## config.mk

```make
export PLATFORM = asap7
export DESIGN_NAME = slave_out_port
export DESIGN_NICKNAME = d
export VERILOG_FILES = /design/src/rtl/slave_out_port.sv
export SDC_FILE = /design/constraint.sdc
export NUM_CORES = 1
export LEC_CHECK = 0
export BUFFER_PORTS_ARGS = -buffer_cell BUFx4_ASAP7_75t_R
export CORE_MARGIN = 2
export CORE_UTILIZATION = 63
export CORNER = BC
export DETAILED_ROUTE_END_ITERATION = 8
export PLACE_DENSITY = 0.85
export SETUP_SLACK_MARGIN = 50.0
export SLEW_MARGIN = 10
export SYNTH_ARGS = -nofsm -noshare
export SYNTH_HDL_FRONTEND = slang
export SYNTH_SLANG_ARGS = --single-unit
```

## constraint.sdc

```tcl
# times in ps, capacitances in fF
create_clock -name clk -period 400 [get_ports clk]
set_input_delay 40 -clock clk [delete_from_list [all_inputs] [get_ports clk]]
set_output_delay 40 -clock clk [all_outputs]
set_load 3 [all_outputs]
```

## src/rtl/slave_out_port.sv

```systemverilog
// slave_out_port: one-word holding register feeding an LSB-first serial burst.
// Define SLAVE_OUT_REPEAT_EN to repeat the previous word on underrun (default: zeros).
module slave_out_port #(
  parameter int WORD_SIZE  = 8,
  parameter int BURST_SIZE = 15
) (
  input  logic                  clk,
  input  logic                  rst_n,
  input  logic                  start,
  input  logic [BURST_SIZE-1:0] burst_size,
  input  logic [WORD_SIZE-1:0]  word_in,
  input  logic                  word_valid,
  output logic                  word_ready,
  output logic                  tx_serial,
  output logic                  s_valid,
  input  logic                  m_ready,
  output logic                  busy,
  output logic                  tx_done,
  output logic                  underrun
);

  localparam int BW = (WORD_SIZE > 1) ? $clog2(WORD_SIZE) : 1;
  localparam logic [BW-1:0] LAST_BIT = BW'(WORD_SIZE - 1);

  typedef enum logic [1:0] {
    IDLE,
    WAIT_WORD,
    OFFER,
    SEND
  } state_t;

  state_t                state;
  logic [WORD_SIZE-1:0]  hold;
  logic                  hold_full;
  logic [WORD_SIZE-1:0]  shreg;
  logic [WORD_SIZE-1:0]  cur_word;
  logic [BW-1:0]         bit_cnt;
  logic [BURST_SIZE-1:0] word_cnt;
  logic [BURST_SIZE-1:0] burst_latched;

  logic                  wr;
  logic                  hs;
  logic                  boundary;
  logic                  last_word;
  logic                  consume;
  logic [WORD_SIZE-1:0]  fill_word;
  logic [WORD_SIZE-1:0]  load_word;

  assign word_ready = !hold_full;
  assign busy       = (state != IDLE);
  assign wr         = word_valid && word_ready;
  assign hs         = (state == OFFER) && m_ready;
  assign boundary   = (state == SEND) && (bit_cnt == LAST_BIT);
  assign last_word  = (word_cnt == burst_latched - BURST_SIZE'(1));
  assign consume    = hs || (boundary && !last_word && hold_full);

`ifdef SLAVE_OUT_REPEAT_EN
  assign fill_word = cur_word;
`else
  assign fill_word = '0;
`endif

  // In OFFER hold is always full, so this covers both load points.
  assign load_word = hold_full ? hold : fill_word;

  // Holding register: consumption and writes are mutually exclusive.
  always_ff @(posedge clk or negedge rst_n) begin
    if (!rst_n) begin
      hold      <= '0;
      hold_full <= 1'b0;
    end else if (consume) begin
      hold_full <= 1'b0;
    end else if (wr) begin
      hold      <= word_in;
      hold_full <= 1'b1;
    end
  end

  // Burst sequencer with registered serial and handshake outputs.
  always_ff @(posedge clk or negedge rst_n) begin
    if (!rst_n) begin
      state         <= IDLE;
      shreg         <= '0;
      cur_word      <= '0;
      bit_cnt       <= '0;
      word_cnt      <= '0;
      burst_latched <= '0;
      tx_serial     <= 1'b0;
      s_valid       <= 1'b0;
      tx_done       <= 1'b0;
      underrun      <= 1'b0;
    end else begin
      tx_done  <= 1'b0;
      underrun <= 1'b0;
      unique case (state)
        IDLE: begin
          tx_serial <= 1'b0;
          if (start) begin
            burst_latched <= (burst_size == '0) ?
                             BURST_SIZE'(1) : burst_size;
            word_cnt      <= '0;
            state         <= WAIT_WORD;
          end
        end
        WAIT_WORD: begin
          if (hold_full) begin
            s_valid <= 1'b1;
            state   <= OFFER;
          end
        end
        OFFER: begin
          if (hs) begin
            s_valid   <= 1'b0;
            shreg     <= load_word;
            cur_word  <= load_word;
            tx_serial <= load_word[0];
            bit_cnt   <= '0;
            state     <= SEND;
          end
        end
        SEND: begin
          if (boundary) begin
            if (last_word) begin
              tx_done   <= 1'b1;
              tx_serial <= 1'b0;
              shreg     <= '0;
              bit_cnt   <= '0;
              state     <= IDLE;
            end else begin
              underrun  <= !hold_full;
              word_cnt  <= word_cnt + BURST_SIZE'(1);
              bit_cnt   <= '0;
              shreg     <= load_word;
              cur_word  <= load_word;
              tx_serial <= load_word[0];
            end
          end else begin
            bit_cnt   <= bit_cnt + BW'(1);
            shreg     <= shreg >> 1;
            tx_serial <= shreg[1];
          end
        end
        default: state <= IDLE;
      endcase
    end
  end

endmodule

```

==> results of run 1 <==
## layout by cell type (no fill, tap or decap), types with 3 or more instances in the layout
master,n
DFFASRHQNx1,55
TIEHIx1,55
AO21x1,37
NOR2x1,34
BUFx4,33
INVx1,28
AND3x1,21
XNOR2x2,19
OR3x1,17
NAND2x1,14
AND2x2,13
AND4x1,10
OAI21x1,9
OR2x2,8
OR4x1,8
OA22x2,6
OR5x1,5
BUFx2,5
OA211x2,4
OA21x2,4
AOI22x1,4
AND5x1,3
AOI211x1,3
AOI21x1,3
## layer usage
layer | vias to the layer above | track usage, % | wire length, um
M7 | - | 0 | 0
M6 | 0 | 0 | 0
M5 | 2 | 2.52 | 49
M4 | 37 | 1.57 | 79
M3 | 184 | 13.1 | 419
M2 | 1802 | 15.1 | 322
M1 | 1263 | - | -
## registers in the layout (all words and copies together) (netlist names)
signal,cells
state,2
tx_serial,1
hold,8
s_valid,1
word_cnt,15
tx_done,1
bit_cnt,3
underrun,1
burst_latched,15
shreg,7
hold_full,1
## through the flow
stage	cell area [sq um]	setup WS (ps)	util, %
final	55.2	78.3	76.3
after global routing	55.2	67.6	76.3
after CTS	55.2	79.5	76.3
after detailed placement	54.4	87.8	75.2
after global placement	54.4	93.2	75.2
after floorplan	50.5	117	-
## area by class of cell
cell class / instances / area [sq um] / share of cell area [%]
clock inverter: 1 / 0.0875 / 0.159
sequential: 55 / 20.8 / 37.8
tap: 62 / 1.81 / 3.28
tie: 55 / 2.41 / 4.36
multi-input combinational: 235 / 24.7 / 44.8
timing repair buffer: 33 / 3.37 / 6.10
inverter: 28 / 1.22 / 2.22
clock buffer: 7 / 0.714 / 1.29
## worst reg2reg max path, stage delays in order, from the launching register on
cell	delay [ps]
DFFASRHQNx1	63
AND5x1	44
AND4x1	27
XNOR2x2	27
OR4x1	22
OR5x2	71
NAND3x1	33
AO22x2	22
## power breakdown
part	leakage (nW)	internal [mW]	switching, mW
registers	6.16	0.282	0.0911
clock network	0.587	0.0415	0.0638
logic	21.3	0.232	0.195
total	28.1	0.556	0.349
## worst paths after layout
| kind | endpoint | slack, ps | cells past startpoint |
|---|---|---|---|
| max | word_cnt[13]$_DFFE_PN0P_ | 78 | 7 |
| min | hold[2]$_DFFE_PN0P_ | 6 | 1 |
| max reg2reg | word_cnt[13]$_DFFE_PN0P_ | 78 | 7 |
| min reg2reg | shreg[7]$_DFFE_PN0P_ | 39 | 1 |
| max in group asynchronous | burst_latched[6]$_DFFE_PN0P_ | 361 | 1 |
| min in group clk | hold[0]$_DFFE_PN0P_ | 11 | 2 |
## logic make-up after synthesis
| logic type | Yosys count | share of synthesized area, % |
|---|---|---|
| AO/OA/AOI/OAI | 76 | 17.5 |
| flip-flops | 55 | 43.3 |
| AND/OR/NAND/NOR | 139 | 27.2 |
| XOR/XNOR | 20 | 6.69 |
| buffers and inverters | 43 | 5.30 |
| other | 1 | 0.0908 |
==> results by group, run 1 <==
Global route
  – GR Util All Layers: 6.60%
  – Grt ovf: 0
  – Vias in the first global route: between 3000 and 4000
  – Global-route wire length before repair: 1.45 mm
  – Largest net degree at the start of global routing: 56

Logic synthesis
  – Ys Warns: 1
  – Top post-synthesis cells by area: DFFASRHQNx1 43%, AO21x1 6.7%, XNOR2x2 6.3%, NOR2x1 6.2%, AND3x1 3.8%
  – Top cell type by total area after synthesis: DFFASRHQNx1
  – Ys async rst share: 100%
  – Post-synth top cells: 55 x DFFASRHQNx1, 37 x AO21x1, 34 x NOR2x1
  – Post-synth cell types: 35
  – Mapped Avg Cell Area: 0.144 sq um
  – Yosys reg bits: 55
  – Synth top area share: 43.3%
  – Primary FF master, synth: DFFASRHQNx1
  – Synth Cell Area: between 40 and 50 sq um
  – Most common cell in the synthesized netlist: DFFASRHQNx1
  – Sequential-to-total area share from yosys stat: 43.3%
  – Synthesized instance count: 334

Pwr
  – PwrDens: 16400 nW/um^2
  – Peak supply drop: 4.36 mV
  – Leakage: 28.1 nW
  – Tot Pwr: around 0.91 mW

Critical path
  – Max FO, Critical Path: 22
  – Crit path buf inv count: 0
  – Crit-path leading delay family: simple AND/OR/NAND/NOR gates
  – WP data arrival: 352 ps
  – WS Path Type: flip-flop to flip-flop
  – Worst setup EP type: flip-flop
  – Crit-path slowest cell: OR5x2
  – R2R Path Start: burst_latched[0]$_DFFE_PN0P_
  – Startpoint types: flip-flop
  – Required @ worst endpoint: approximately 430 ps
  – Worst setup path start: burst_latched[0]$_DFFE_PN0P_
  – Max incr delay on CP: just over 70 ps
  – Crit path cell chain: AND5x1 > AND4x1 > XNOR2x2 > OR4x1 > OR5x2 > NAND3x1 > AO22x2

Die
  – Starting Density: between 60% and 70%
  – Die Height: 12.7 um
  – Row count: 31
  – # IOs: 34
  – Die X: 12.7 um
  – Die footprint: 162 sq um
  – Core box area: 72.3 sq um

Min path
  – Worst Hold Class: input port to async pin

Cells and area
  – Filler cells: roughly 370
  – Synth-to-Final Area Change: 14.6%
  – Share of cells above drive strength 1: approximately a quarter
  – Antenna diode count: 0
  – Final net count: 441
  – Final Instance Count excl. Fillers: 476

STA
  – Slew Viols, Final: 0
  – Final TNS setup: 0 ps
  – Worst slew margin: 42.3%
  – Final setup viols: 0
  – Final Cycle Share: around four fifths
  – Worst Tran Pin Value: approximately 180 ps
  – Worst Skew: 5.68 ps
  – Hold Slack: 5.62 ps
  – FMAX: 3110 MHz
  – Fin crit period: approximately 320 ps
  – Final Hold Vio Count: 0
  – RSZ-0062 raised after global routing: false

Clocking
  – Post-cts sizing count: 0
  – Clk buf depth: 2
  – CTS Hold Bufs: 0
  – H-tree levels: 2
  – Root buf cell: BUFx2
  – CTS clk-pin slew, worst paths: 36 ps
  – CTS tree: built
  – Skew-Pair Late Insertion Delay: 44 ps
  – CTS Sinks: 55
  – Post-CTS Setup Repair Bufs: 0
  – CTS buffer count: 5

Route
  – DRC: 0
  – Initial DRC Count: 135
  – Wire per inst: 1.83 um
  – DRT Pass-1 Iters: 3
  – Post-route ant nets: 0
  – Drt total wl: between 800 and 900 um
  – Via count: around 3300
  – DR vias/cell: between 6 and 7

Flow run
  – Maxcap violations: 0

Placed design
  – GPL Wtd Cong: between 0.5 and 0.6
  – Port Buffer Count: 33
  – Placed instance count: 468
  – Post-DP HPWL: 672 um

Status
  – Status: finished, final reports clean
(Power assumes the default switching activity.)
==> run 2, diff against run 1 <==
Settings changed: CORE_UTILIZATION 63 to 54, PLACE_DENSITY 0.85 to 0.78.
Clock period 400 ps to 267 ps, I/O delays scaled along.
==> results by group, run 2 (same netlist as run 1, synthesis figures left out) <==
Route
  – Post-route ant nets: 0
  – Drt total wl: 970 um
  – Initial DRC Count: 108
  – DRC: 0
  – DR vias/cell: 6.62
  – Via count: 3610
  – Wire per inst: 1.78 um
  – DRT Pass-1 Iters: 3

STA
  – Final Hold Vio Count: 0
  – Worst Skew: 5.48 ps
  – Worst Tran Pin Value: ~110 ps
  – Final Cycle Share: 104%
  – Fin crit period: 278 ps
  – Final setup viols: 23
  – FMAX: around 3600 MHz
  – RSZ-0062 raised after global routing: true
  – Worst slew margin: 64.5%
  – Slew Viols, Final: 0
  – Final worst setup slack: -11.1 ps

Cells and area
  – Synth-to-Final Area Change: 27.4%
  – Final net count: 504
  – Commonest cells after routing, fill and taps aside: 55 x DFFASRHQNx1, 55 x TIEHIx1, 37 x AO21x1, 36 x BUFx3, 33 x BUFx4
  – Multi-input logic area: roughly 25 sq um
  – Register area: 20.8 sq um
  – Biggest registers after layout: burst_latched: 15 flops, word_cnt: 15 flops, hold: 8 flops
  – Design Area, Final: between 60 and 70 sq um
  – Antenna diode count: 0
  – Filler cells: 436
  – Final Instance Count excl. Fillers: 545
  – Share of cells above drive strength 1: around 36%
  – Final core occ: 71.6%

Clocking
  – Skew-Pair Late Insertion Delay: around 45 ps
  – CTS Sinks: 55
  – Root buf cell: BUFx2
  – CTS tree: built
  – CTS clk-pin slew, worst paths: 37 ps
  – H-tree levels: 2
  – Clk buf depth: 2
  – CTS buffer count: 5

Die
  – # IOs: 34
  – Starting Density: about 56%
  – Die footprint: approximately 180 sq um
  – Core box area: 85.8 sq um
  – Die Height: roughly 13 um
  – Die X: 13.4 um
  – Row count: 34

Status
  – Failing checks: negative setup slack
  – Status: finished, violations left

Critical path
  – WS Path Type: flip-flop to flip-flop
  – Required @ worst endpoint: 309 ps
  – Startpoint types: flip-flop
  – Register-to-Register Path Depth: 7
  – Worst reg-to-reg setup slack: -11 ps
  – R2R Path End: state[0]$_DFFE_PN0P_
  – WP data arrival: 320 ps
  – Max FO, Critical Path: 6
  – Worst setup EP type: flip-flop
  – R2R Path Start: burst_latched[3]$_DFFE_PN0P_

Placed design
  – Worst slack, placed: -3.02 ps
  – Post-DP HPWL: 737 um
  – GPL Wtd Cong: 0.598
  – Placed instance count: slightly above 500
  – Dpl cell area: 58.4 sq um
  – Port Buffer Count: 33

Pwr
  – Leakage: roughly 34 nW
  – PwrDens: 24000 nW/um^2
  – Peak supply drop: 6.67 mV

Global route
  – GR Util All Layers: around 6.6%
  – Grt ovf: 0
  – Vias in the first global route: about 3500
  – Largest net degree at the start of global routing: 56
  – Global-route wire length before repair: 1.60 mm

Flow run
  – Maxcap violations: 0

Min path
  – Worst Hold Class: input port to async pin
-- run 2: cell count changes in the layout (fill, tap and decap cells not counted), moves of 2 or more --
cell / before / now
BUFx8: 2 / 0
BUFx3: 0 / 36
INVx5: 0 / 2
BUFx6f: 0 / 5
NAND3x2: 1 / 3
NAND3x1: 2 / 0
NOR2x2: 0 / 2
BUFx2: 5 / 28
NOR2x1: 34 / 32
-- run 2: stage by stage --
step	setup TNS (ps)	power [mW]	hold WS [ps]
floorplan	-75.8	1.14	9.80
global placement	0	1.30	38.6
detailed placement	-13.6	1.31	40.0
CTS	-83.9	1.46	3.49
global route	-258	1.52	1.19
finish	-132	1.47	1.32
-- run 2: power breakdown --
group | switching (mW) | leakage (nW) | internal (mW)
Combinational | 0.356 | 27.3 | 0.446
Sequential | 0.104 | 6.16 | 0.423
Clock | 0.104 | 0.424 | 0.0380
Total | 0.564 | 33.9 | 0.907
-- run 2: cell type report --
cell class	count	area share, %
Clock inverter	2	0.333
Tie cell	55	3.92
Inverter	28	2.00
Sequential cell	55	34.0
Timing Repair Buffer	96	14.4
Multi-Input combinational cell	235	41.4
Clock buffer	6	0.713
Tap cell	68	3.23
-- run 2: critical path, stage by stage, from the launching register on --
cell         delay [ps]
DFFASRHQNx1          55
AND5x2               37
AND3x1               20
XNOR2x2              26
OR5x1                33
OR5x2                51
OA211x2              30
OR3x1                20
-- run 2: worst max path at each step --
stage	endpoint	cells past startpoint	slack, ps	startpoint
global route	word_cnt[5]$_DFFE_PN0P_	8	-16	burst_latched[0]$_DFFE_PN0P_
CTS	word_cnt[8]$_DFFE_PN0P_	8	-10	burst_latched[4]$_DFFE_PN0P_
finish	state[0]$_DFFE_PN0P_	7	-11	burst_latched[3]$_DFFE_PN0P_
floorplan	word_cnt[5]$_DFFE_PN0P_	9	-8	burst_latched[0]$_DFFE_PN0P_
global placement	word_cnt[12]$_DFFE_PN0P_	8	0.7	burst_latched[3]$_DFFE_PN0P_
detailed placement	word_cnt[12]$_DFFE_PN0P_	8	-3	burst_latched[2]$_DFFE_PN0P_
-- run 2: timing repair --
| action | 4_1_cts | 5_1_grt |
|---|---|---|
| resized for setup | 2 | 3 |
| cloned | 0 | 1 |
| hold endpoints to repair | 70 | 0 |
| hold buffers | 22 | 0 |
| pin swaps | 2 | 5 |
| setup buffers | 2 | 4 |
| setup endpoints to repair | 28 | 36 |
-- run 2: layer usage --
| layer | vias to the layer above | routed length [um] | global-route usage (%) | part of all wire [%] |
|---|---|---|---|---|
| M7 | - | 0 | 0 | 0 |
| M6 | 0 | 0 | 0 | 0 |
| M5 | 0 | 51 | 2.43 | 5.3 |
| M4 | 35 | 72 | 1.62 | 7.4 |
| M3 | 192 | 515 | 14.3 | 53 |
| M2 | 1996 | 331 | 13.6 | 34 |
| M1 | 1387 | - | - | - |
==> run 3, diff against run 2 <==
Settings changed: CTS_CLUSTER_SIZE set to 40, RECOVER_POWER set to 100, SKIP_LAST_GASP set to 1.
==> results by group, run 3 (same netlist as run 1, synthesis figures left out) <==
Critical path
  – WP data arrival: 320 ps
  – WS Path Type: flip-flop to flip-flop
  – Worst setup EP type: flip-flop
  – Worst setup path start: burst_latched[3]$_DFFE_PN0P_
  – Required @ worst endpoint: 308 ps
  – Crit path cell chain: AND5x2 > AND3x1 > XNOR2x2 > OR5x1 > OR5x2 > OA211x2 > OR3x1
  – Crit-path slowest cell: DFFASRHQNx1
  – R2R Path Start: burst_latched[3]$_DFFE_PN0P_
  – Max incr delay on CP: 55 ps
  – Max FO, Critical Path: 6
  – Startpoint types: flip-flop

Die
  – Starting Density: between 50 and 60%
  – Die footprint: between 150 and 200 sq um
  – Row count: 34
  – # IOs: 34
  – Core box area: between 80 and 90 sq um
  – Die Height: 13.4 um
  – Die X: 13.4 um

Clocking
  – CTS buffer count: 5
  – CTS Sinks: 55
  – H-tree levels: 2
  – Clk buf depth: 2
  – CTS clk-pin slew, worst paths: around 37 ps
  – CTS tree: built
  – Skew-Pair Late Insertion Delay: 45 ps
  – Root buf cell: BUFx2

Placed design
  – Port Buffer Count: 33
  – Worst slack, placed: -3.02 ps
  – Post-DP HPWL: 737 um
  – Dpl cell area: 58.4 sq um
  – GPL Wtd Cong: roughly 0.60

Min path
  – Hold path start: m_ready
  – Worst Hold Class: input port to flip-flop

Status
  – Status: finished, violations left
  – Failing checks: negative setup slack

Pwr
  – Leakage: ~34 nW
  – Clock network power share: 9.7%
  – Share of total power in combinational logic: a little over half
  – PwrDens: about 24000 nW/um^2
  – Sequential Power Share: a little over a third
  – Peak supply drop: 6.64 mV
  – Tot Pwr: roughly 1.5 mW
  – P_int: just over 0.9 mW
  – Net switching power: between 0.5 and 0.6 mW
  – Net Sw Frac: roughly two fifths

STA
  – RSZ-0062 raised after global routing: true
  – Final setup viols: 22
  – FMAX: 3590 MHz
  – Final Hold Vio Count: 0
  – Worst Skew: between 5 and 6 ps
  – Worst slew margin: 43.7%
  – Fin crit period: 278 ps
  – Final Cycle Share: 104%
  – Slew Viols, Final: 0
  – Worst Tran Pin Value: approximately 180 ps
  – Final worst setup slack: -11.4 ps

Route
  – Wire per inst: about 1.8 um
  – Initial DRC Count: 100
  – WL M3: 512 um
  – DRT Pass-1 Iters: 3
  – DR vias/cell: 6.57
  – Post-route ant nets: 0
  – Wl on M2: ~330 um
  – Via count: around 3600
  – DRC: 0
  – Drt total wl: roughly 970 um
  – Wire length on M4: 76 um

Cells and area
  – Design Area, Final: 61.3 sq um
  – Share of cells above drive strength 1: between 30 and 40%
  – Commonest cells after routing, fill and taps aside: 55 x DFFASRHQNx1, 55 x TIEHIx1, 37 x AO21x1, 33 x NOR2x1, 33 x BUFx3
  – Biggest registers after layout: burst_latched: 15 flops, word_cnt: 15 flops, hold: 8 flops
  – Final net count: 504
  – Synth-to-Final Area Change: 27.1%
  – Antenna diode count: 0

Global route
  – Grt ovf: 0
  – GR Util All Layers: 6.59%
  – Vias in the first global route: 3482
  – Global-route wire length before repair: around 1.6 mm
  – Largest net degree at the start of global routing: 56

Flow run
  – Maxcap violations: 0
==> run 3: cell count changes in the layout (fill, tap and decap cells not counted) <==
cell / change
BUFx2: +4
BUFx3: -3
BUFx4: -1
NOR2x1: +1
NOR2x2: -1
==> run 3: worst paths after layout <==
path | to | slack (ps) | cells after the start
max | state[0]$_DFFE_PN0P_ | -11 | 7
min | s_valid$_DFFE_PN0P_ | 4 | 3
min reg2reg | bit_cnt[2]$_DFFE_PN0P_ | 40 | 1
min in group asynchronous | burst_latched[12]$_DFFE_PN0P_ | 21 | 2
max reg2reg | state[0]$_DFFE_PN0P_ | -11 | 7
max in group asynchronous | hold[0]$_DFFE_PN0P_ | 206 | 2
==> run 3: power groups by stage <==
stage	Clock, mW	Sequential, mW	Combinational (mW)
2_1_floorplan	0	0.540	0.596
3_3_place_gp	0	0.535	0.766
3_5_place_dp	0	0.538	0.776
4_1_cts	0.145	0.529	0.787
5_1_grt	0.151	0.537	0.833
6_report	0.142	0.528	0.801
==> run 3: stage by stage <==
step / util [%] / setup TNS [ps] / instances / hold WS, ps
finish: 71.4 / -130 / 545 / 3.91
global route: 71.4 / -259 / 545 / 1.19
CTS: 71.0 / -83.9 / 540 / 3.49
detailed placement: 68.1 / -13.6 / 508 / 40.0
global placement: 68.1 / 0 / 508 / 38.6
floorplan: - / -75.8 / 388 / 9.80
==> run 3: critical path, delay by kind of cell (launching register included) <==
kind,cells,cell delay [ps]
and+or+nand+nor,5,162
DFF,1,55
AOI/OAI and AO/OA,1,30
xor gates and xnor gates,1,26
==> run 3: final cells by class <==
class / count / area, sq um
Tie cell: 55 / 2.41
Clock inverter: 2 / 0.204
Multi-Input combinational cell: 235 / 25.4
Clock buffer: 6 / 0.437
Fill cell: 439 / 24.5
Sequential cell: 55 / 20.8
Timing Repair Buffer: 96 / 8.78
Inverter: 28 / 1.22
Tap cell: 68 / 1.98
==> run 3: routing by layer <==
metal  GRT usage [%]  vias to the layer above  part of all wire, %
M1                 -                     1386                    -
M2              13.6                     1975                   34
M3              14.3                      190                   53
M4              1.62                       32                  7.9
M5              2.43                        0                  5.2
M6                 0                        0                    0
M7                 0                        -                    0
==> run 3: what timing repair did <==
| action | CTS | global route |
|---|---|---|
| hold buffers | 22 | 0 |
| endpoints found under the setup margin | 28 | 36 |
| resized for setup | 2 | 3 |
| pin swaps | 2 | 5 |
| endpoints found under the hold margin | 70 | 0 |
| setup buffers | 2 | 4 |
| cloned | 0 | 1 |
